The PDK used here is ASAP7 with modified .lib files: the timing, capacitance and power values were changed, while the .lef, .gds and wire RC files are unchanged. All results below are for the modified .lib, and differ from what the original PDK gives.

File: config.mk
export PLATFORM = asap7
export DESIGN_NAME = uart_rx_os
export DESIGN_NICKNAME = d
export VERILOG_FILES = /design/src/rtl/uart_rx_os.sv
export SDC_FILE = /design/constraint.sdc
export NUM_CORES = 1
export LEC_CHECK = 0
export BUFFER_PORTS_ARGS = -buffer_cell BUFx2_ASAP7_75t_R
export CAP_MARGIN = 20
export CORE_ASPECT_RATIO = 1.5
export CORE_UTILIZATION = 25
export CORNER = TC
export CTS_BUF_LIST = BUFx4_ASAP7_75t_R BUFx8_ASAP7_75t_R
export DETAILED_ROUTE_END_ITERATION = 8
export PLACE_DENSITY_LB_ADDON = 0.12
export SLEW_MARGIN = 30
export SYNTH_ARGS = -nofsm -noshare
export SYNTH_HDL_FRONTEND = slang
export SYNTH_SLANG_ARGS = --single-unit
export TC_NLDM_LIB_FILES = /design/modified/asap7sc7p5t_AO_RVT_TT_nldm_211120.lib /design/modified/asap7sc7p5t_INVBUF_RVT_TT_nldm_220122.lib /design/modified/asap7sc7p5t_OA_RVT_TT_nldm_211120.lib /design/modified/asap7sc7p5t_SIMPLE_RVT_TT_nldm_211120.lib /design/modified/asap7sc7p5t_SEQ_RVT_TT_nldm_220123.lib
File: constraint.sdc
# times in ps, capacitances in fF
create_clock -name clk -period 590 [get_ports clk]
set_clock_uncertainty 20 [all_clocks]
set_input_delay 29.5 -clock clk [delete_from_list [all_inputs] [get_ports clk]]
set_output_delay 29.5 -clock clk [all_outputs]
set_load 3 [all_outputs]
File: src/rtl/uart_rx_os.sv
// uart_rx_os: oversampling UART receiver, 2-of-3 majority vote,
// parity/framing/break tags, first-word-fall-through receive FIFO.
// Ports: clk, rst (async, high), cfg_div (clk per tick - 1),
//   uart_rxd (serial in); str_tvalid/tdata/tuser/tready (stream,
//   tuser = {break, parity_err, framing_err}); sts_level, sts_ovf,
//   sts_clr (overrun flag clear).
module uart_rx_os #(
  parameter int    DW = 8,
  parameter string PT = "NONE",
  parameter int    SW = 1,
  parameter int    OS = 16,
  parameter int    CW = 16,
  parameter int    FD = 16
) (
  input  logic                clk,
  input  logic                rst,
  input  logic [CW-1:0]       cfg_div,
  input  logic                uart_rxd,
  output logic                str_tvalid,
  output logic [DW-1:0]       str_tdata,
  output logic [2:0]          str_tuser,
  input  logic                str_tready,
  output logic [$clog2(FD):0] sts_level,
  output logic                sts_ovf,
  input  logic                sts_clr
);
  localparam int SCW = $clog2(OS);
  localparam int BW  = $clog2(DW + 1);
  localparam int AW  = $clog2(FD);
  localparam int WW  = DW + 3;
  localparam bit HAS_P = (PT != "NONE");
  localparam bit ODD_P = (PT == "ODD");
  localparam logic [SCW-1:0] S_A = SCW'(OS/2 - 1);
  localparam logic [SCW-1:0] S_B = SCW'(OS/2);
  localparam logic [SCW-1:0] S_C = SCW'(OS/2 + 1);
  localparam logic [SCW-1:0] S_E = SCW'(OS - 1);
  localparam logic [BW-1:0]  B_DL = BW'(DW - 1);
  localparam logic [BW-1:0]  B_SL = BW'(SW - 1);

  typedef enum logic [2:0] {
    IDLE, START, DATA, PARITY, STOP, WAIT_HIGH
  } state_t;

  logic       s1, rxs, rxs_q;
  logic [2:0] arm;
  logic       fall;

  // arm marks when rxs_q holds a real line sample, so a line
  // that is already low at reset release never looks like an edge.
  always_ff @(posedge clk or posedge rst) begin
    if (rst) begin
      s1    <= 1'b1;
      rxs   <= 1'b1;
      rxs_q <= 1'b1;
      arm   <= '0;
    end else begin
      s1    <= uart_rxd;
      rxs   <= s1;
      rxs_q <= rxs;
      arm   <= {arm[1:0], 1'b1};
    end
  end

  assign fall = arm[2] & rxs_q & ~rxs;

  state_t          state, state_n;
  logic [CW-1:0]   presc, presc_n;
  logic [SCW-1:0]  scnt, scnt_n;
  logic [1:0]      v, v_n;
  logic [BW-1:0]   bcnt, bcnt_n;
  logic [DW-1:0]   sh, sh_n;
  logic            par, par_n;
  logic            perr, perr_n;
  logic            ferr, ferr_n;
  logic            brk, brk_n;
  logic            tick, vote, bit_end, maj;
  logic            push;
  logic [WW-1:0]   push_word;

  assign tick    = (presc == '0);
  assign vote    = tick & (scnt == S_C);
  assign bit_end = tick & (scnt == S_E);
  assign maj     = (v[0] & v[1]) | (v[0] & rxs) | (v[1] & rxs);

  always_ff @(posedge clk or posedge rst) begin
    if (rst) begin
      state <= IDLE;
      presc <= '0;
      scnt  <= '0;
      v     <= '0;
      bcnt  <= '0;
      sh    <= '0;
      par   <= 1'b0;
      perr  <= 1'b0;
      ferr  <= 1'b0;
      brk   <= 1'b0;
    end else begin
      state <= state_n;
      presc <= presc_n;
      scnt  <= scnt_n;
      v     <= v_n;
      bcnt  <= bcnt_n;
      sh    <= sh_n;
      par   <= par_n;
      perr  <= perr_n;
      ferr  <= ferr_n;
      brk   <= brk_n;
    end
  end

  always_comb begin
    state_n = state;
    presc_n = tick ? cfg_div : presc - 1'b1;
    scnt_n  = scnt;
    if (tick)
      scnt_n = (scnt == S_E) ? '0 : scnt + 1'b1;
    v_n = v;
    if (tick && scnt == S_A) v_n[0] = rxs;
    if (tick && scnt == S_B) v_n[1] = rxs;
    bcnt_n = bcnt;
    sh_n   = sh;
    par_n  = par;
    perr_n = perr;
    ferr_n = ferr;
    brk_n  = brk;
    push   = 1'b0;
    unique case (state)
      IDLE: begin
        if (fall) begin
          state_n = START;
          presc_n = cfg_div;
          scnt_n  = '0;
          bcnt_n  = '0;
          par_n   = 1'b0;
          perr_n  = 1'b0;
          ferr_n  = 1'b0;
          brk_n   = 1'b1;
        end
      end
      START: begin
        if (vote && maj) begin
          state_n = IDLE;
        end else if (bit_end) begin
          state_n = DATA;
          bcnt_n  = '0;
        end
      end
      DATA: begin
        if (vote) begin
          sh_n  = {maj, sh[DW-1:1]};
          par_n = par ^ maj;
          brk_n = brk & ~maj;
        end
        if (bit_end) begin
          bcnt_n = bcnt + 1'b1;
          if (bcnt == B_DL) begin
            bcnt_n  = '0;
            state_n = HAS_P ? PARITY : STOP;
          end
        end
      end
      PARITY: begin
        if (vote) begin
          perr_n = ((par ^ maj) != ODD_P);
          brk_n  = brk & ~maj;
        end
        if (bit_end) state_n = STOP;
      end
      STOP: begin
        if (vote) begin
          ferr_n = ferr | ~maj;
          if (bcnt == '0) brk_n = brk & ~maj;
          // Leave mid-stop-bit so the next start edge is caught.
          if (bcnt == B_SL) begin
            push    = 1'b1;
            state_n = ferr_n ? WAIT_HIGH : IDLE;
          end
        end
        if (bit_end) bcnt_n = bcnt + 1'b1;
      end
      WAIT_HIGH: begin
        if (rxs) state_n = IDLE;
      end
      default: state_n = IDLE;
    endcase
  end

  assign push_word = {brk_n, perr, ferr_n, sh};

  logic [WW-1:0] mem [FD];
  logic [AW-1:0] wp, rp;
  logic [AW:0]   cnt;
  logic          full, pop, wr;

  assign full = (cnt == (AW+1)'(FD));
  assign pop  = str_tvalid & str_tready;
  assign wr   = push & (~full | pop);

  always_ff @(posedge clk) begin
    if (wr) mem[wp] <= push_word;
  end

  always_ff @(posedge clk or posedge rst) begin
    if (rst) begin
      wp      <= '0;
      rp      <= '0;
      cnt     <= '0;
      sts_ovf <= 1'b0;
    end else begin
      if (wr)  wp <= wp + 1'b1;
      if (pop) rp <= rp + 1'b1;
      cnt <= cnt + (AW+1)'(wr) - (AW+1)'(pop);
      if (push & full & ~pop) sts_ovf <= 1'b1;
      else if (sts_clr)       sts_ovf <= 1'b0;
    end
  end

  assign str_tvalid             = (cnt != '0);
  assign {str_tuser, str_tdata} = mem[rp];
  assign sts_level              = cnt;

endmodule

File: asap7_excerpts/config.mk
# From asap7/config.mk (excerpt)
# The design's config.mk overrides what is set with ?=.
export DONT_USE_CELLS          = *x1p*_ASAP7* *xp*_ASAP7*
export DONT_USE_CELLS          += SDF* ICG*
export MIN_ROUTING_LAYER       ?= M2
export MIN_CLK_ROUTING_LAYER   ?= M4
export MAX_ROUTING_LAYER       ?= M7
File: asap7_excerpts/tech.lef
# From asap7/lef/asap7_tech_1x_201209.lef (excerpt)
LAYER M2
  TYPE ROUTING ;
  DIRECTION HORIZONTAL ;
  WIDTH 0.018 ;
  PITCH 0.045 0.036 ;
END M2
LAYER M3
  TYPE ROUTING ;
  DIRECTION VERTICAL ;
  PITCH 0.036 ;
  WIDTH 0.018 ;
END M3
LAYER M4
  TYPE ROUTING ;
  DIRECTION HORIZONTAL ;
  PITCH 0.048 ;
  WIDTH 0.024 ;
END M4
LAYER M5
  TYPE ROUTING ;
  DIRECTION VERTICAL ;
  PITCH 0.048 ;
  WIDTH 0.024 ;
END M5
LAYER M6
  TYPE ROUTING ;
  DIRECTION HORIZONTAL ;
  PITCH 0.064 ;
  WIDTH 0.032 ;
END M6
LAYER M7
  TYPE ROUTING ;
  DIRECTION VERTICAL ;
  PITCH 0.064 ;
  WIDTH 0.032 ;
  TYPE ROUTING ;
  DIRECTION VERTICAL ;
END M7
# From asap7/lef/asap7sc7p5t_28_R_1x_220121a.lef (excerpt)
SITE asap7sc7p5t
  CLASS CORE ;
  SIZE 0.054 BY 0.270 ;
END asap7sc7p5t
File: asap7_excerpts/setRC.tcl
# From asap7/setRC.tcl (excerpt)
# Resistance in kohm and capacitance in fF, per um of wire. Final timing uses extracted values instead.
set_layer_rc -layer M2 -resistance 4.62311E-02 -capacitance 1.84542E-01
set_layer_rc -layer M3 -resistance 3.63251E-02 -capacitance 1.53955E-01
set_layer_rc -layer M4 -resistance 2.03083E-02 -capacitance 1.89434E-01
set_layer_rc -layer M5 -resistance 1.93005E-02 -capacitance 1.71593E-01
set_layer_rc -layer M6 -resistance 1.18619E-02 -capacitance 1.76146E-01
set_layer_rc -layer M7 -resistance 1.25311E-02 -capacitance 1.47030E-01
set_wire_rc -signal -resistance 3.23151E-02 -capacitance 1.73323E-01
set_wire_rc -clock -resistance 5.13971E-02 -capacitance 1.44549E-01
File: asap7_excerpts/modified/cells.lib
/* Modified .lib (not the original ASAP7 values) */
/* Excerpt of the modified library that the flow read. It holds, for a selection of cell families,
   the type with the most instances after synthesis of the first run. It also covers part of the
   worst setup path after synthesis of the first run. Some of that path's arcs have their delay
   table, with only the index points near the path's slews and loads. Of an arc's conditions, only
   those that set its delay on the path are kept. The other tables are samples, cut to their first
   index points. All files have the units and conditions of the first. Other cells, attributes and
   tables are omitted. */
/* /design/modified/asap7sc7p5t_AO_RVT_TT_nldm_211120.lib (modified) */
library (asap7sc7p5t_AO_RVT_TT_nldm_211120) {
  delay_model : table_lookup;
  capacitive_load_unit (1,ff);
  leakage_power_unit : "1pW";
  time_unit : "1ps";
  voltage_unit : "1V";
  nom_voltage : 0.7;
  lu_table_template (delay_template_7x7_x1) {
    variable_1 : input_net_transition;
    variable_2 : total_output_net_capacitance;
  }
  power_lut_template (power_template_7x7_x1) {
    variable_1 : input_transition_time;
    variable_2 : total_output_net_capacitance;
  }
  cell (AO32x1_ASAP7_75t_R) {
    area : 0.11664;
    pin (Y) {
      direction : output;
      function : "(A1 * A2 * A3) + (B1 * B2)";
      max_capacitance : 46.08;
      timing () {
        related_pin : "A3";
        timing_sense : positive_unate;
        timing_type : combinational;
        when : "(A1 * A2 * B1 * !B2)";
        cell_fall (delay_template_7x7_x1) {
          index_1 ("10, 20");
          index_2 ("0.72, 1.44");
          values ( \
            "16.8773, 18.734", \
            "18.3169, 20.1782" \
          );
        }
      }
    }
    pin (A1) {
      direction : input;
      capacitance : 0.442111;
    }
    pin (A2) {
      direction : input;
      capacitance : 0.366847;
    }
    pin (A3) {
      direction : input;
      capacitance : 0.409488;
    }
    pin (B1) {
      direction : input;
      capacitance : 0.389885;
    }
    pin (B2) {
      direction : input;
      capacitance : 0.352997;
    }
  }
  cell (AOI21x1_ASAP7_75t_R) {
    area : 0.11664;
    leakage_power () {
      value : 54.5924;
    }
    pin (Y) {
      direction : output;
      function : "(!A1 * !B) + (!A2 * !B)";
      max_capacitance : 23.04;
      internal_power () {
        related_pin : "B";
        when : "(!A1 * !A2)";
        rise_power (power_template_7x7_x1) {
          index_1 ("5, 10, 20");
          index_2 ("0.36, 0.72, 1.44");
          values ( \
            "0.197852, 0.200931, 0.204688", \
            "0.193371, 0.1972, 0.200664", \
            "0.193167, 0.193119, 0.194321" \
          );
        }
      }
    }
    pin (A1) {
      direction : input;
      capacitance : 0.979018;
    }
    pin (A2) {
      direction : input;
      capacitance : 0.847694;
    }
    pin (B) {
      direction : input;
      capacitance : 0.998246;
    }
  }
}
/* /design/modified/asap7sc7p5t_INVBUF_RVT_TT_nldm_220122.lib (modified) */
library (asap7sc7p5t_INVBUF_RVT_TT_nldm_211120) {
  lu_table_template (delay_template_7x7_x1) {
    variable_1 : input_net_transition;
    variable_2 : total_output_net_capacitance;
  }
  cell (BUFx2_ASAP7_75t_R) {
    area : 0.0729;
    leakage_power () {
      value : 83.2199;
    }
    pin (Y) {
      direction : output;
      function : "A";
      max_capacitance : 92.16;
      timing () {
        related_pin : "A";
        timing_sense : positive_unate;
        timing_type : combinational;
        cell_rise (delay_template_7x7_x1) {
          index_1 ("5, 10");
          index_2 ("1.44, 2.88");
          values ( \
            "10.969, 13.1166", \
            "12.1204, 14.2229" \
          );
        }
      }
    }
    pin (A) {
      direction : input;
      capacitance : 0.582364;
    }
  }
  cell (INVx1_ASAP7_75t_R) {
    area : 0.04374;
    leakage_power () {
      value : 25.0678;
    }
    pin (Y) {
      direction : output;
      function : "!A";
      max_capacitance : 46.08;
      timing () {
        related_pin : "A";
        timing_sense : negative_unate;
        timing_type : combinational;
        cell_rise (delay_template_7x7_x1) {
          index_1 ("5, 10");
          index_2 ("0.72, 1.44");
          values ( \
            "4.48965, 6.39681", \
            "5.65458, 7.55034" \
          );
        }
      }
    }
    pin (A) {
      direction : input;
      capacitance : 0.675722;
    }
  }
}
/* /design/modified/asap7sc7p5t_OA_RVT_TT_nldm_211120.lib (modified) */
library (asap7sc7p5t_OA_RVT_TT_nldm_211120) {
  lu_table_template (delay_template_7x7_x1) {
    variable_1 : input_net_transition;
    variable_2 : total_output_net_capacitance;
  }
  cell (OA21x2_ASAP7_75t_R) {
    area : 0.10206;
    leakage_power () {
      value : 128.032;
    }
    pin (Y) {
      direction : output;
      function : "(A1 * B) + (A2 * B)";
      max_capacitance : 92.16;
      timing () {
        related_pin : "A1";
        timing_sense : positive_unate;
        timing_type : combinational;
        cell_rise (delay_template_7x7_x1) {
          index_1 ("5, 10, 20");
          index_2 ("1.44, 2.88");
          values ( \
            "14.3037, 16.8046", \
            "15.3351, 17.8343", \
            "17.5799, 20.0412" \
          );
        }
      }
    }
    pin (A1) {
      direction : input;
      capacitance : 0.4382;
    }
    pin (A2) {
      direction : input;
      capacitance : 0.462064;
    }
    pin (B) {
      direction : input;
      capacitance : 0.452397;
    }
  }
}
/* /design/modified/asap7sc7p5t_SIMPLE_RVT_TT_nldm_211120.lib (modified) */
library (asap7sc7p5t_SIMPLE_RVT_TT_nldm_211120) {
  lu_table_template (delay_template_7x7_x1) {
    variable_1 : input_net_transition;
    variable_2 : total_output_net_capacitance;
  }
  power_lut_template (power_template_7x7_x1) {
    variable_1 : input_transition_time;
    variable_2 : total_output_net_capacitance;
  }
  cell (AND2x2_ASAP7_75t_R) {
    area : 0.08748;
    pin (Y) {
      direction : output;
      function : "(A * B)";
      max_capacitance : 92.16;
      timing () {
        related_pin : "B";
        timing_sense : positive_unate;
        timing_type : combinational;
        cell_fall (delay_template_7x7_x1) {
          index_1 ("5, 10, 20, 40");
          index_2 ("1.44, 2.88");
          values ( \
            "12.545, 14.5874", \
            "13.6606, 15.7143", \
            "16.0859, 18.1262", \
            "20.3495, 22.4607" \
          );
        }
      }
    }
    pin (A) {
      direction : input;
      capacitance : 0.391494;
    }
    pin (B) {
      direction : input;
      capacitance : 0.426321;
    }
  }
  cell (AND3x1_ASAP7_75t_R) {
    area : 0.08748;
    leakage_power () {
      value : 52.3952;
    }
    pin (Y) {
      direction : output;
      function : "(A * B * C)";
      max_capacitance : 46.08;
    }
    pin (A) {
      direction : input;
      capacitance : 0.477702;
    }
    pin (B) {
      direction : input;
      capacitance : 0.447942;
    }
    pin (C) {
      direction : input;
      capacitance : 0.447355;
    }
  }
  cell (FAx1_ASAP7_75t_R) {
    area : 0.20412;
    pin (CON) {
      direction : output;
      function : "(!A * !B) + (!A * !CI) + (!B * !CI)";
      max_capacitance : 46.08;
      timing () {
        related_pin : "CI";
        timing_sense : negative_unate;
        timing_type : combinational;
        when : "(!A * B)";
        cell_rise (delay_template_7x7_x1) {
          index_1 ("5, 10");
          index_2 ("1.44, 2.88");
          values ( \
            "22.4101, 32.9175", \
            "23.8074, 34.3235" \
          );
        }
      }
    }
    pin (SN) {
      direction : output;
      function : "(A * B * !CI) + (A * !B * CI) + (!A * B * CI) + (!A * !B * !CI)";
      max_capacitance : 46.08;
    }
    pin (A) {
      direction : input;
      capacitance : 1.79042;
    }
    pin (B) {
      direction : input;
      capacitance : 1.95678;
    }
    pin (CI) {
      direction : input;
      capacitance : 1.46457;
    }
  }
  cell (MAJx2_ASAP7_75t_R) {
    area : 0.13122;
    leakage_power () {
      value : 74.7236;
    }
    pin (Y) {
      direction : output;
      function : "(A * B) + (A * C) + (B * C)";
      max_capacitance : 92.16;
    }
    pin (A) {
      direction : input;
      capacitance : 0.585666;
    }
    pin (B) {
      direction : input;
      capacitance : 1.10516;
    }
    pin (C) {
      direction : input;
      capacitance : 0.93983;
    }
  }
  cell (NAND2x1_ASAP7_75t_R) {
    area : 0.08748;
    leakage_power () {
      value : 64.7772;
    }
    pin (Y) {
      direction : output;
      function : "(!A) + (!B)";
      max_capacitance : 46.08;
      timing () {
        related_pin : "B";
        timing_sense : negative_unate;
        timing_type : combinational;
        cell_fall (delay_template_7x7_x1) {
          index_1 ("40, 80");
          index_2 ("0.72, 1.44, 2.88");
          values ( \
            "11.7424, 15.3783, 21.0821", \
            "14.5428, 19.463, 27.3186" \
          );
        }
      }
      internal_power () {
        related_pin : "B";
        rise_power (power_template_7x7_x1) {
          index_1 ("5, 10, 20");
          index_2 ("0.72, 1.44");
          values ( \
            "0.248186, 0.258058", \
            "0.238422, 0.246157", \
            "0.228763, 0.234648" \
          );
        }
      }
    }
    pin (A) {
      direction : input;
      capacitance : 0.831754;
    }
    pin (B) {
      direction : input;
      capacitance : 0.831878;
    }
  }
  cell (NOR2x1_ASAP7_75t_R) {
    area : 0.08748;
    leakage_power () {
      value : 53.3408;
    }
    pin (Y) {
      direction : output;
      function : "(!A * !B)";
      max_capacitance : 46.08;
      timing () {
        related_pin : "B";
        timing_sense : negative_unate;
        timing_type : combinational;
        cell_fall (delay_template_7x7_x1) {
          index_1 ("20, 40, 80, 160");
          index_2 ("0.72, 1.44");
          values ( \
            "8.52793, 10.8289", \
            "11.1532, 14.2893", \
            "14.7375, 18.9512", \
            "19.6919, 25.4415" \
          );
        }
      }
    }
    pin (A) {
      direction : input;
      capacitance : 1.01137;
    }
    pin (B) {
      direction : input;
      capacitance : 1.02735;
    }
  }
  cell (OR2x2_ASAP7_75t_R) {
    area : 0.08748;
    pin (Y) {
      direction : output;
      function : "(A) + (B)";
      max_capacitance : 92.16;
      timing () {
        related_pin : "A";
        timing_sense : positive_unate;
        timing_type : combinational;
        cell_rise (delay_template_7x7_x1) {
          index_1 ("10, 20, 40, 80");
          index_2 ("1.44, 2.88, 5.76");
          values ( \
            "15.5589, 18.1612, 22.7967", \
            "18.1441, 20.7128, 25.3464", \
            "22.6787, 25.2765, 29.9181", \
            "28.9214, 31.6086, 36.2914" \
          );
        }
      }
    }
    pin (A) {
      direction : input;
      capacitance : 0.582725;
    }
    pin (B) {
      direction : input;
      capacitance : 0.598879;
    }
  }
  cell (OR3x1_ASAP7_75t_R) {
    area : 0.08748;
    leakage_power () {
      value : 58.284;
    }
    pin (Y) {
      direction : output;
      function : "(A) + (B) + (C)";
      max_capacitance : 46.08;
    }
    pin (A) {
      direction : input;
      capacitance : 0.680235;
    }
    pin (B) {
      direction : input;
      capacitance : 0.636021;
    }
    pin (C) {
      direction : input;
      capacitance : 0.63635;
    }
  }
  cell (TIEHIx1_ASAP7_75t_R) {
    area : 0.04374;
    leakage_power () {
      value : 0.622551;
    }
    pin (H) {
      direction : output;
      function : "1";
    }
  }
  cell (XNOR2x2_ASAP7_75t_R) {
    area : 0.16038;
    leakage_power () {
      value : 132.461;
    }
    pin (Y) {
      direction : output;
      function : "(A * B) + (!A * !B)";
      max_capacitance : 92.16;
      timing () {
        related_pin : "B";
        timing_sense : negative_unate;
        timing_type : combinational;
        when : "!A";
        cell_rise (delay_template_7x7_x1) {
          index_1 ("5, 10, 20");
          index_2 ("1.44, 2.88, 5.76");
          values ( \
            "17.7666, 19.8471, 23.6314", \
            "18.7346, 20.8012, 24.5862", \
            "20.615, 22.6973, 26.4831" \
          );
        }
      }
    }
    pin (A) {
      direction : input;
      capacitance : 0.758671;
    }
    pin (B) {
      direction : input;
      capacitance : 0.733471;
    }
  }
}
/* /design/modified/asap7sc7p5t_SEQ_RVT_TT_nldm_220123.lib (modified) */
library (asap7sc7p5t_SEQ_RVT_TT_nldm_220123) {
  lu_table_template (delay_template_7x7) {
    variable_1 : input_net_transition;
    variable_2 : total_output_net_capacitance;
  }
  power_lut_template (passive_power_template_7x1) {
    variable_1 : input_transition_time;
  }
  cell (DFFASRHQNx1_ASAP7_75t_R) {
    area : 0.37908;
    pin (QN) {
      direction : output;
      function : "IQN";
      max_capacitance : 46.08;
      timing () {
        related_pin : "CLK";
        timing_sense : non_unate;
        timing_type : rising_edge;
        cell_rise (delay_template_7x7) {
          index_1 ("5, 10");
          index_2 ("2.88, 5.76");
          values ( \
            "51.3513, 62.4959", \
            "52.717, 63.8623" \
          );
        }
      }
    }
    pin (CLK) {
      direction : input;
      capacitance : 0.444383;
    }
    pin (D) {
      direction : input;
      capacitance : 0.539212;
    }
    pin (RESETN) {
      direction : input;
      capacitance : 0.710198;
    }
    pin (SETN) {
      direction : input;
      capacitance : 1.03627;
    }
    ff (IQN,IQNN) {
      clear : "!SETN";
      clocked_on : "CLK";
      next_state : "!D";
      preset : "!RESETN";
    }
  }
  cell (DFFHQNx1_ASAP7_75t_R) {
    area : 0.2916;
    leakage_power () {
      value : 124.058;
    }
    pin (QN) {
      direction : output;
      function : "IQN";
      max_capacitance : 46.08;
    }
    pin (CLK) {
      direction : input;
      capacitance : 0.455747;
      internal_power () {
        when : "(!D * !QN)";
        fall_power (passive_power_template_7x1) {
          index_1 ("5, 10");
          values ( \
            "0.614006, 0.610333" \
          );
        }
      }
    }
    pin (D) {
      direction : input;
      capacitance : 0.536469;
    }
    ff (IQN,IQNN) {
      clocked_on : "CLK";
      next_state : "!D";
    }
  }
}
Results with the modified .lib:
* After elaboration in Yosys (flattened, before gate mapping)
Memories as Yosys holds them, arrays and structs flattened.
Cells that the tools add are included.
** Word-level totals
- Memory bits (writable) :: 176
- Output and inout bits :: 18
- Input bits :: 21
- Register bits after elaboration :: 61
- Memories kept :: 1
** Operators by class
- Equality and inequality tests :: 24
- Reductions and logical operators :: 17
- Add/sub/neg operators :: 7
- Mux-type cells :: 44
- Bitwise logic cells :: 21
** Memory list
- mem :: words 16, width 11, rd ports 1, clocked after Yosys merged registers in 0, write ports 1, RTL line 190 : logic [WW-1:0] mem [FD];
** Operator list (count)
- 16-bit 2-to-1 mux :: 3
- 4-bit 2-to-1 mux :: 10
- 3-bit 2-to-1 mux :: 10
- 2-bit != test (second input constant) :: 12
- 3-bit case mux with 6 select lines :: 1
- 4-bit by 1-bit adder with 4-bit output (second input constant) :: 4
- 16-bit zero test :: 1
- 4-bit case mux with 4 select lines :: 1
- 16-bit by 1-bit subtractor with 16-bit output (second input constant) :: 1
- 1-bit 2-to-1 mux :: 15
- 1-bit AND :: 12
- 4-bit equality test (second input constant) :: 3
- 4-bit by 3-bit equality test with 1-bit output (second input constant) :: 2
- 8-bit AND reduction :: 1
- 3-bit by 2-bit equality test with 1-bit output (second input constant) :: 2
- 3-bit equality test (second input constant) :: 2
- 1-bit case mux with 2 select lines :: 3
- 3-bit AND reduction :: 2
- 6-bit AND reduction :: 1
- 2-bit nonzero test :: 3
- 5-bit by 1-bit adder with 5-bit output :: 1
- 5-bit equality test (second input constant) :: 1
- 5-bit nonzero test :: 1
- 5-bit by 1-bit subtractor with 5-bit output :: 1
- other kinds (12) :: 20

* Longest topological paths before layout
Gate-level depths: netlist of the first run.
- Word-level depth :: 9
- Depth in mapped cells :: 12
- Gate-level depth less buffers :: 10

* Least setup slack after synthesis of the first run
No wires, ideal clock.
- Path kind :: flip-flop to flip-flop
- Start :: register cnt[1] (netlist: sts_level[1])
- End :: register cnt[4] (netlist: sts_level[4])
- Path buffers :: 0
- Setup slack :: 290.0 ps
- Setup time :: 14.4 ps
- Cell stages (with the launch flop) :: 11
- Arrival :: 265.6 ps
- Clock period less this slack :: 300.0 ps
- Data required time :: 555.6 ps
- Cells stage by stage :: DFFASRHQNx1 -> NAND2x1 -> OR4x1 -> NAND2x1 -> OR2x2 -> NAND2x1 -> AND2x2 -> FAx1 -> NOR2x1 -> AO32x1 -> XNOR2x2
** Between the ends
- Longest elaborated chain between the ends :: 6
** Ends and longest elaborated chain
- start: declaration :: RTL line 192 : logic [AW:0] cnt;
- start signal: assignment :: RTL line 212 : cnt <= cnt + (AW+1)'(wr) - (AW+1)'(pop);
- 5-bit nonzero test (*) :: RTL line 218 : assign str_tvalid = (cnt != '0);
- via str_tvalid :: RTL line 19 : output logic str_tvalid,
- 1-bit AND (*) :: RTL line 196 : assign pop = str_tvalid & str_tready;
- 1-bit bitwise OR :: RTL line 197 : assign wr = push & (~full | pop);
- 1-bit AND :: RTL line 197
- 5-bit by 1-bit adder with 5-bit output :: RTL line 212
- 5-bit by 1-bit subtractor with 5-bit output (*) :: RTL line 212
Mark *: on every way through the listed nets, which the timed path passes. The rest lies on a longest branch.
A chain may end at the register's enable or synchronous reset.

* Final worst setup path of the first run
- Start :: register rp[2]
- End :: output port str_tdata[7]
** Between the ends
- Longest elaborated chain between the ends :: 1
** Ends and longest elaborated chain
- start: declaration :: RTL line 191 : logic [AW-1:0] wp, rp;
- start signal: assignment :: RTL line 211 : if (pop) rp <= rp + 1'b1;
- memory 16 x 11 bit
- end: declaration :: RTL line 20 : output logic [DW-1:0] str_tdata,
No other way between the ends.

* Cells and area after synthesis of the first run, for the excerpt's cell types
** Instances and area
- NAND2x1 :: count 186, area of all instances 16.271 um^2
- DFFHQNx1 :: count 176, area of all instances 51.322 um^2
- INVx1 :: count 117, area of all instances 5.118 um^2
- OA21x2 :: count 111, area of all instances 11.329 um^2
- AOI21x1 :: count 103, area of all instances 12.014 um^2
- BUFx2 :: count 100, area of all instances 7.290 um^2
- AND3x1 :: count 99, area of all instances 8.661 um^2
- AND2x2 :: count 65, area of all instances 5.686 um^2
- DFFASRHQNx1 :: count 61, area of all instances 23.124 um^2
- OR3x1 :: count 28, area of all instances 2.449 um^2
- NOR2x1 :: count 19, area of all instances 1.662 um^2
- XNOR2x2 :: count 17, area of all instances 2.726 um^2
- OR2x2 :: count 17, area of all instances 1.487 um^2
- MAJx2 :: count 2, area of all instances 0.262 um^2
- AO32x1 :: count 2, area of all instances 0.233 um^2
- FAx1 :: count 1, area of all instances 0.204 um^2
- TIEHIx1 :: count 1, area of all instances 0.044 um^2
- other types (23) :: count 225, area of all instances 25.544 um^2
- total :: count 1330, area of all instances 175.427 um^2

* Slew, load and delay along the worst setup path after synthesis of the first run
No wires, ideal clock.
** Start of the path
- Path kind :: flip-flop to flip-flop
- Launch clock arrival :: 0.0 ps
** Arcs
- DFFASRHQNx1 :: arc CLK -> QN, transitions rise -> rise, slew at the input 0.0 ps, load 5.12 fF, cell delay 58.6 ps
- NAND2x1 :: arc B -> Y, transitions rise -> fall, slew at the input 45.8 ps, load 1.87 fF, cell delay 17.8 ps
- OR4x1 :: arc D -> Y, transitions fall -> fall, slew at the input 21.1 ps, load 3.83 fF, cell delay 41.1 ps
- NAND2x1 :: arc B -> Y, transitions fall -> rise, slew at the input 26.5 ps, load 4.13 fF, cell delay 27.3 ps
- OR2x2 :: arc A -> Y, transitions rise -> rise, slew at the input 39.0 ps, load 2.79 fF, cell delay 24.9 ps
- NAND2x1 :: arc A -> Y, transitions rise -> fall, slew at the input 13.1 ps, load 1.08 fF, cell delay 9.6 ps
- AND2x2 :: arc B -> Y, transitions fall -> fall, slew at the input 11.5 ps, load 1.46 fF, cell delay 14.1 ps
- FAx1 :: arc CI -> CON, transitions fall -> rise, slew at the input 6.7 ps, load 2.11 fF, cell delay 27.8 ps
- NOR2x1 :: arc B -> Y, transitions rise -> fall, slew at the input 54.3 ps, load 0.41 fF, cell delay 10.9 ps
- AO32x1 :: arc A3 -> Y, transitions fall -> fall, slew at the input 11.1 ps, load 0.65 fF, cell delay 16.9 ps
- XNOR2x2 :: arc B -> Y, transitions fall -> rise, slew at the input 6.3 ps, load 0.54 fF, cell delay 16.7 ps
** At the end point
- Arrival :: 265.6 ps
- Data required time :: 555.6 ps
- Setup slack :: 290.0 ps

Results with the modified .lib:
==> flow_summary.toml, run 1 <==
[status]
status = "finished, final reports clean"

[yosys]
synthDistinctLibCells = 40
synth_area_um2 = 175
synthArstFlopShare_pct = 25.7
ys_seq_elements = 237
synthCells = 1330
ys_seq_area_share_pct = 42.4
yosysWarnings = 1
avgSynthCellArea_um2 = 0.132
synthFlopType = "DFFHQNx1"

[grt]
grt_max_degree = 91
grt_pass1_wl_um = 6370
grt_overflow_total = 0
first_global_vias = 10600
grt_usage_pct = 6.33

[cts]
worstSkewPairLatency_ps = 54
clock_path_buffers = 3
cts_tree = "built"
clk_pin_slew_ps = 11
cts_num_sinks = 237
cts_root_buffer = "BUFx8"
htreeDepth = 1
numCtsBuffers = 28

[power_and_ir_drop]
combPwrFrac_pct = 41.2
switching_power_uw = 547
swShare_pct = 32.7
power.density_nw_per_um2 = 8610
clockPowerShare_pct = 23.1
p_seq_share_pct = 35.7
totalPowerFinal_uw = 1670
max-vdd-ir-drop_v = 0.00452
intPower_uw = 1130
p_leak_uw = 0.101

[worst_setup_path]
cp.required_ps = 541
reg2reg_to = "mem[8][8]$_DFFE_PP_"
worstPathMaxFanout = 24
critPathCaptureType = "output port"
path_class = "reg2out"
crit_arrival_ps = 333
r2r-start = "presc[9]$_DFF_PP0_"
rrSetupSlack_ps = 265
rr_worst_depth = 7
cp-start-kind = "flop"

[placement]
io_buffers = 38
dpl.hpwl_um = 2790
dp_cells = 1560
place.gp.congestion = 0.546

[timing]
timing.fmax_mhz = 2620
hold_viol = 0
slew_headroom_pct = 34.1
drv_slew = 0
final.period_utilization_pct = 64.8
final-setup-viol-count = 0
period_minus_slack_ps = 382
rsz0062_at_grt = "false"
tightest_slew_ps = 211
fin_setup_tns_ps = 0

[layout]
nNetsFinal = 1452
layout.cells.non_filler = 1690
drive_gt1_share_pct = 33.1
areaGrowthSynthToFinish_pct = 10.7
n_antenna_cell = 0
utilization_pct = 28.0

[route]
drc = 0
via_count = 11600
drt_iter0_markers = 184
avgViaCountPerCell = 6.88
wl_per_cell_um = 2.57
first_pass_iters = 5
wl_um = 4350
ant_nets = 0

[die]
io_pins = 39
core_um2 = 694
core.rowCount = 119
die_w_um = 23.6
die_area_um2 = 814
die_h_um = 34.4
start_util_pct = 25.3

[min_path]
worstHoldPathCells = 6
worstHoldEndpoint = "presc[13]$_DFF_PP0_"
hp-start = "cfg_div[13]"
holdCritPathClass = "in2reg"

[flow_run]
max-cap-violations = 0
==> how the worst max path moves through the flow <==
| stage | from | end | slack [ps] |
|---|---|---|---|
| final | rp[2]$_DFFE_PP0P_ | str_tdata[7] | 208 |
| after global routing | rp[2]$_DFFE_PP0P_ | str_tdata[7] | 195 |
| after CTS | rp[2]$_DFFE_PP0P_ | str_tdata[7] | 208 |
| after detailed placement | presc[9]$_DFF_PP0_ | mem[12][8]$_DFFE_PP_ | 207 |
| after global placement | presc[9]$_DFF_PP0_ | mem[12][10]$_DFFE_PP_ | 208 |
| after floorplan | sts_level[1]$_DFF_PP0_ | sts_level[4]$_DFF_PP0_ | 290 |
==> power groups by stage <==
stage,Sequential [µW],Combinational (µW),Clock (µW)
detailed placement,607,673,0
finish,597,689,386
CTS,597,696,398
global placement,607,674,0
floorplan,585,588,0
global route,600,725,413
==> synth_stat cells, drive strengths merged (2+ instances only) <==
library cell	count	area (µm²)
NAND2	186	16.3
DFFHQN	176	51.3
NOR3	2	0.321
INV	118	5.18
OA211	81	9.45
BUF	113	8.60
OR3	28	2.45
OR5	5	0.583
OR2	17	1.49
AND4	12	1.24
AO221	2	0.292
AND5	5	1.11
OR4	7	0.714
DFFASRHQN	61	23.1
AND2	65	5.69
AND3	99	8.66
OAI21	14	1.63
OA21	111	11.3
XOR2	4	0.642
AOI21	103	12.0
AO21	62	5.42
NAND3	10	1.60
MAJ	2	0.262
XNOR2	17	2.73
NOR2	19	1.66
OA22	3	0.437
AO32	2	0.233
==> metrics by stage <==
step | area (µm²) | worst slack [ps] | hold WS, ps
detailed placement | 180 | 207 | 11.4
global placement | 180 | 208 | 11.3
finish | 194 | 208 | 6.03
floorplan | 178 | 290 | 1.30
global route | 194 | 195 | 2.16
CTS | 194 | 208 | 0.657
==> kinds of logic after synthesis <==
family / count (synthesis) / synth area share, %
AO/OA/AOI/OAI: 382 / 23.7
XOR/XNOR: 21 / 1.92
adder cells (fa/ha/maj): 3 / 0.266
buffers and inverters: 231 / 7.85
flip-flops: 237 / 42.4
other: 1 / 0.0249
AND/OR/NAND/NOR: 455 / 23.8
==> layer usage <==
| metal | global-route usage [%] | routed length (µm) |
|---|---|---|
| M2 | 13.6 | 1680 |
| M3 | 14.6 | 2390 |
| M4 | 1.03 | 198 |
| M5 | 1.11 | 74 |
| M6 | 0 | 0 |
| M7 | 0 | 0 |
==> cell type report <==
type	instances	area, µm²
fillers	3083	500
repair buffers	122	9.71
inverters	118	5.18
well taps	238	6.94
multi-input cells	861	87.2
flip-flops and latches	237	74.4
clock inverters	2	0.146
tie cells	62	2.71
clock buffers	50	7.95
==> sequential cells by signal (all words and copies together) (netlist names) <==
signal and count:
sts_ovf 1, presc 16, s1 1, scnt 4, brk 1, bcnt 4
wp 4, arm 3, mem 176, rxs_q 1, state 3, ferr 1
par 1, v 2, sh 8, perr 1, sts_level 5, rxs 1
rp 4
==> repair_timing <==
action | in CTS | in global routing
resized for setup | 0 | 0
hold buffers | 76 | 0
setup buffers | 0 | 0
endpoints found under the hold margin | 40 | 0
==> worst max-delay path: stages (launching register included) <==
cell and delay (ps):
DFFASRHQNx1 115, INVx1 76, OR3x1 40, AND3x1 12, AO21x1 12, BUFx2 15
==> cell usage in the layout (no fill, tap or decap), types with 3 or more instances in the layout <==
master         n
AND2x2        65
OR3x1         28
TIEHIx1       62
AND4x1        11
OAI21x1       14
AO21x1        62
NAND3x1       10
OR4x1          7
OA21x2       111
BUFx8         39
OA22x2         3
INVx1        117
NAND2x1      186
OR2x2         17
NOR2x1        19
BUFx4         11
BUFx3          3
XOR2x2         4
OR5x1          5
AOI21x1      103
DFFHQNx1     176
BUFx2        114
XNOR2x2       17
OA211x2       81
DFFASRHQNx1   61
AND5x2         3
AND3x1        99
Power figures use the tool's default switching activity.
==> run 2, diff against run 1 <==
Clock period 590 ps to 310 ps, I/O delays scaled along.
Results with the modified .lib:
==> run 2 against run 1 <==
Against the previous run: worst hold slack gained 0.062 ps; final cell count grew 5.0%; design area grew 3.3%; critical endpoint is now str_tdata[6].
==> flow_summary.toml, run 2 (same netlist as run 1, synthesis figures left out) <==
[flow_run]
max-cap-violations = 0

[power_and_ir_drop]
p_seq_share_pct = 33.7
switching_power_uw = 1080
combPwrFrac_pct = 43.9
p_leak_uw = 0.107
power.density_nw_per_um2 = 16100
totalPowerFinal_uw = 3240
max-vdd-ir-drop_v = 0.0103
intPower_uw = 2160
swShare_pct = 33.2
clockPowerShare_pct = 22.4

[placement]
dpl.hpwl_um = 3000
io_buffers = 38
dp_cells = 1609
place.gp.congestion = 0.567

[route]
drc = 0
drt_iter0_markers = 217
first_pass_iters = 4
via_count = 12000
ant_nets = 0
wl_per_cell_um = 2.52
wl_um = 4480
avgViaCountPerCell = 6.76

[worst_setup_path]
crit_arrival_ps = 266
crit_end = "str_tdata[6]"
worstPathMaxFanout = 47
path_buf_inv = 3
critPathTopFamily = "flip-flops"
max_stage_delay_ps = 53
path_class = "reg2out"
cp.required_ps = 275
crit_cells = 8
rrSetupSlack_ps = 18
crit_chain = "BUFx6f, BUFx10, NAND2x1, OA211x2, OR3x1, AND3x1, AO21x1, BUFx2"
startpoint = "rp[0]$_DFFE_PP0P_"
reg2reg_to = "sts_level[4]$_DFF_PP0_"
critPathCaptureType = "output port"
cp-start-kind = "flop"
r2r-start = "presc[12]$_DFF_PP0_"
slowest_stage = "DFFASRHQNx1"
rr_worst_depth = 10

[timing]
drv_slew = 0
slew_headroom_pct = 50.1
period_minus_slack_ps = 302
tightest_slew_ps = 160
final.period_utilization_pct = 97.3
final-setup-viol-count = 0
fin_setup_tns_ps = 0
hold_viol = 0
timing.fmax_mhz = 3310
rsz0062_at_grt = "true"

[layout]
reg_top3 = "mem (176), presc (16), sh (8)"
final_cell_mix = "186 x NAND2x1, 176 x DFFHQNx1, 152 x BUFx2"
nNetsFinal = 1537
n_antenna_cell = 0
regMostFlops = "mem"
fill_cells = 3194
areaGrowthSynthToFinish_pct = 14.4
drive_gt1_share_pct = 36.8
final_common_cell = "NAND2x1"
largest_reg_flops = 176
layout.cells.non_filler = 1775

[cts]
numCtsBuffers = 28
cts_num_sinks = 237
cts_tree = "built"
post-cts-setup-buffers = 0
clock_path_buffers = 3
worstSkewPairLatency_ps = 56
cts_root_buffer = "BUFx8"
clk_pin_slew_ps = 10
htreeDepth = 1

[grt]
first_global_vias = 11100
grt_overflow_total = 0
grt_pass1_wl_um = 6550
grt_usage_pct = 6.53
grt_max_degree = 67

[die]
core.rowCount = 119
start_util_pct = 25.3
core_um2 = 694
die_w_um = 23.6
die_area_um2 = 814
die_h_um = 34.4
io_pins = 39

[status]
status = "finished, final reports clean"

[min_path]
worstHoldPathCells = 6
holdCritPathClass = "in2reg"
run 2: area by class of cell:
class | count | area (µm²) | share of cell area, %
multi-input combinational | 861 | 87.2 | 43.4
tap | 238 | 6.94 | 3.46
clock inverter | 3 | 0.233 | 0.116
inverter | 118 | 5.18 | 2.58
timing repair buffer | 207 | 16.4 | 8.18
clock buffer | 49 | 7.63 | 3.80
sequential | 237 | 74.4 | 37.1
tie | 62 | 2.71 | 1.35
run 2: per-stage QoR:
stage | setup slack, ps | utilization (%) | instance area, µm² | hold slack (ps)
after detailed placement | 21.0 | 26.6 | 184 | -2.68
after global routing | -0.624 | 28.9 | 201 | 1.80
after CTS | 7.49 | 28.9 | 201 | 1.41
final | 8.26 | 28.9 | 201 | 6.09
after global placement | 19.4 | 26.6 | 184 | -2.70
after floorplan | 9.97 | - | 178 | -12.7
run 2: worst register-to-register path, delay by kind of cell, from the launching register on:
kind	cells	stage delay, ps
compound gates	1	17
xor+xnor	1	17
simple gates	7	140
fa+ha+maj	1	30
flops	1	51
run 2: worst min-delay path by stage:
stage                     slack [ps]        from                     end
final                              6  str_tready  sts_level[3]$_DFF_PP0_
after global routing               2  str_tready  sts_level[3]$_DFF_PP0_
after CTS                          1  str_tready  sts_level[3]$_DFF_PP0_
after detailed placement          -3    uart_rxd            s1$_DFF_PP1_
after global placement            -3    uart_rxd            s1$_DFF_PP1_
after floorplan                  -13    uart_rxd            s1$_DFF_PP1_
run 2: power by group through the flow:
stage / combinational (µW) / sequential, µW / clock (µW)
after floorplan: 1120 / 1110 / 0
after global placement: 1390 / 1110 / 0
after detailed placement: 1380 / 1110 / 0
after CTS: 1440 / 1090 / 742
after global routing: 1490 / 1090 / 771
final: 1420 / 1090 / 724
run 2: what timing repair did:
| item | 4_1_cts | 5_1_grt |
|---|---|---|
| resized for setup | 0 | 1 |
| hold buffers | 114 | 0 |
| setup endpoints to repair | 0 | 5 |
| endpoints found under the hold margin | 45 | 0 |
run 2: routing by layer:
layer  share of wire [%]  up-vias  wire length, µm  track usage [%]
M1                     -     4771                -                -
M2                    39     6843             1750             13.8
M3                    55      336             2470             15.2
M4                   4.1       52              182             1.02
M5                   1.7        0               75             1.18
M6                     0        0                0                0
M7                     0        -                0                0
==> run 3, diff against run 2 <==
Clock period 310 ps to 247 ps, I/O delays scaled along.
Results with the modified .lib:
==> run 3 against run 2 <==
Against the previous run: wire length is 7.3% higher; largest power group unchanged; critical path type unchanged; final cell count is 6.3% higher; design area is 9.2% higher; the flow now finishes with violations (setup timing); sequential share of layout area is 3.1 points lower; non-clock buffer count is 115 higher.
==> flow_summary.toml, run 3 (same netlist as run 1, synthesis figures left out) <==
[status]
status = "finished, violations left"
violations = "setup timing"

[grt]
grt_usage_pct = 6.88
grt_pass1_wl_um = 6940
first_global_vias = 11500
grt_overflow_total = 0
grt_max_degree = 37

[layout]
final_common_cell = "DFFHQNx1"
regMostFlops = "mem"
seq_area_um2 = 74.4
utilization_pct = 31.6
nNetsFinal = 1652
multiInputGateArea_um2 = 92.5
largest_reg_flops = 176
fill_cells = 3214
n_antenna_cell = 0
final_area_um2 = 219
final_cell_mix = "176 x DFFHQNx1, 158 x NAND2x1, 149 x BUFx2"
areaGrowthSynthToFinish_pct = 24.9
drive_gt1_share_pct = 43.6
reg_top3 = "mem (176), presc (16), sh (8)"

[route]
ant_nets = 0
drt_iter0_markers = 236
avgViaCountPerCell = 6.69
drc = 0
first_pass_iters = 3
wl_um = 4810
via_count = 12600
wl_per_cell_um = 2.55

[worst_setup_path]
slowest_stage = "DFFASRHQNx1"
crit_arrival_ps = 241
path_buf_inv = 4
cp-start-kind = "flop"
worstPathMaxFanout = 18
crit_chain = "BUFx3, BUFx10, BUFx6f, NAND2x1, OA211x2, OA21x2, AO21x1, AO21x1, BUFx2"
rrSetupSlack_ps = -18
r2r-start = "presc[12]$_DFF_PP0_"
cp.required_ps = 215
critPathCaptureType = "output port"
rr_worst_depth = 10
reg2reg_to = "sts_level[4]$_DFF_PP0_"
crit_top_cell = "AO21x1"
max_stage_delay_ps = 42
crit_cells = 9
path_class = "reg2out"
critPathTopFamily = "compound AO/OA/AOI/OAI gates"

[placement]
place.gp.congestion = 0.538
postPlaceCellArea_um2 = 192
dpl.hpwl_um = 3130
place_ws_ps = -22.7
io_buffers = 38

[power_and_ir_drop]
power.density_nw_per_um2 = 19400
p_leak_uw = 0.129
max-vdd-ir-drop_v = 0.0126

[die]
core.rowCount = 119
die_w_um = 23.6
die_h_um = 34.4
start_util_pct = 25.3
core_um2 = 694
io_pins = 39
die_area_um2 = 814

[timing]
fin_ws_ps = -26.4
period_minus_slack_ps = 273
hold_viol = 0
tightest_slew_ps = 79.8
final.period_utilization_pct = 111
rsz0062_at_grt = "true"
final-setup-viol-count = 20
timing.fmax_mhz = 3660
hold_slack_ps = 2.54
drv_slew = 0
slew_headroom_pct = 75.1

[cts]
numCtsBuffers = 28
cts_num_sinks = 237
clk_pin_slew_ps = 10
cts_root_buffer = "BUFx8"
cts_tree = "built"
worstSkewPairLatency_ps = 55
clock_path_buffers = 3
htreeDepth = 1

[flow_run]
max-cap-violations = 0

[min_path]
holdCritPathClass = "in2async"
[run 3: cell types whose count changed in the layout (fill, tap and decap cells not counted), moves of 6 or more]
cell / previous run / this run
NAND2x2: 0 / 28
BUFx3: 49 / 112
BUFx12f: 0 / 8
NAND2x1: 186 / 158
AND2x4: 0 / 39
BUFx4f: 0 / 6
AND2x2: 65 / 26
BUFx6f: 3 / 45
[run 3: worst max path at each step]
stage	from	to	slack (ps)
4_1_cts	rp[0]$_DFFE_PP0P_	str_tdata[5]	-28
5_1_grt	rp[0]$_DFFE_PP0P_	str_tdata[7]	-36
6_report	rp[0]$_DFFE_PP0P_	str_tdata[7]	-26
3_3_place_gp	bcnt[2]$_DFFE_PP0P_	sts_level[4]$_DFF_PP0_	-22
3_5_place_dp	bcnt[0]$_DFFE_PP0P_	sts_level[4]$_DFF_PP0_	-23
2_1_floorplan	sts_level[1]$_DFF_PP0_	sts_level[4]$_DFF_PP0_	-44
[run 3: repair_timing]
item,CTS,global route
hold buffers,115,0
gates resized for setup,89,73
setup buffers,10,15
pin swaps,17,27
cloned,9,9
hold endpoints to repair,73,0
endpoints found under the setup margin,120,150
[run 3: cell type report]
cell class	count	share of cell area [%]
sequential	237	34.0
tie	62	1.24
inverter	118	2.37
multi-input combinational	861	42.2
tap	238	3.17
clock inverter	7	0.200
clock buffer	41	3.01
timing repair buffer	322	13.8
[run 3: worst reg2reg max path: stages, from the launching register on]
cell         delay, ps
DFFASRHQNx1         45
AND4x2              25
AND4x1              22
BUFx3               13
AND5x2              30
NAND2x2              9
NAND2x2             11
AND2x4              13
FAx1                22
AO32x1              21
XNOR2x2             17
[run 3: per-layer routing]
layer / up-vias / GRT usage [%] / wire length [µm]
M2: 7262 / 14.5 / 1850
M6: 0 / 0 / 0
M3: 313 / 16.2 / 2700
M7: - / 0 / 0
M4: 54 / 0.978 / 179
M5: 0 / 1.16 / 82
M1: 4992 / - / -
[run 3: report_power, final]
part,internal (µW),switching [µW]
clock,424,428
sequential,1300,44.1
combinational,1110,951
total,2830,1420
[run 3: through the flow]
step           TNS, ps  total power (µW)  instances
6_report          -309              4250       1886
5_1_grt           -784              4410       1886
4_1_cts           -489              4240       1863
3_5_place_dp      -388              3250       1681
3_3_place_gp      -292              3250       1681
2_1_floorplan     -117              2800       1391
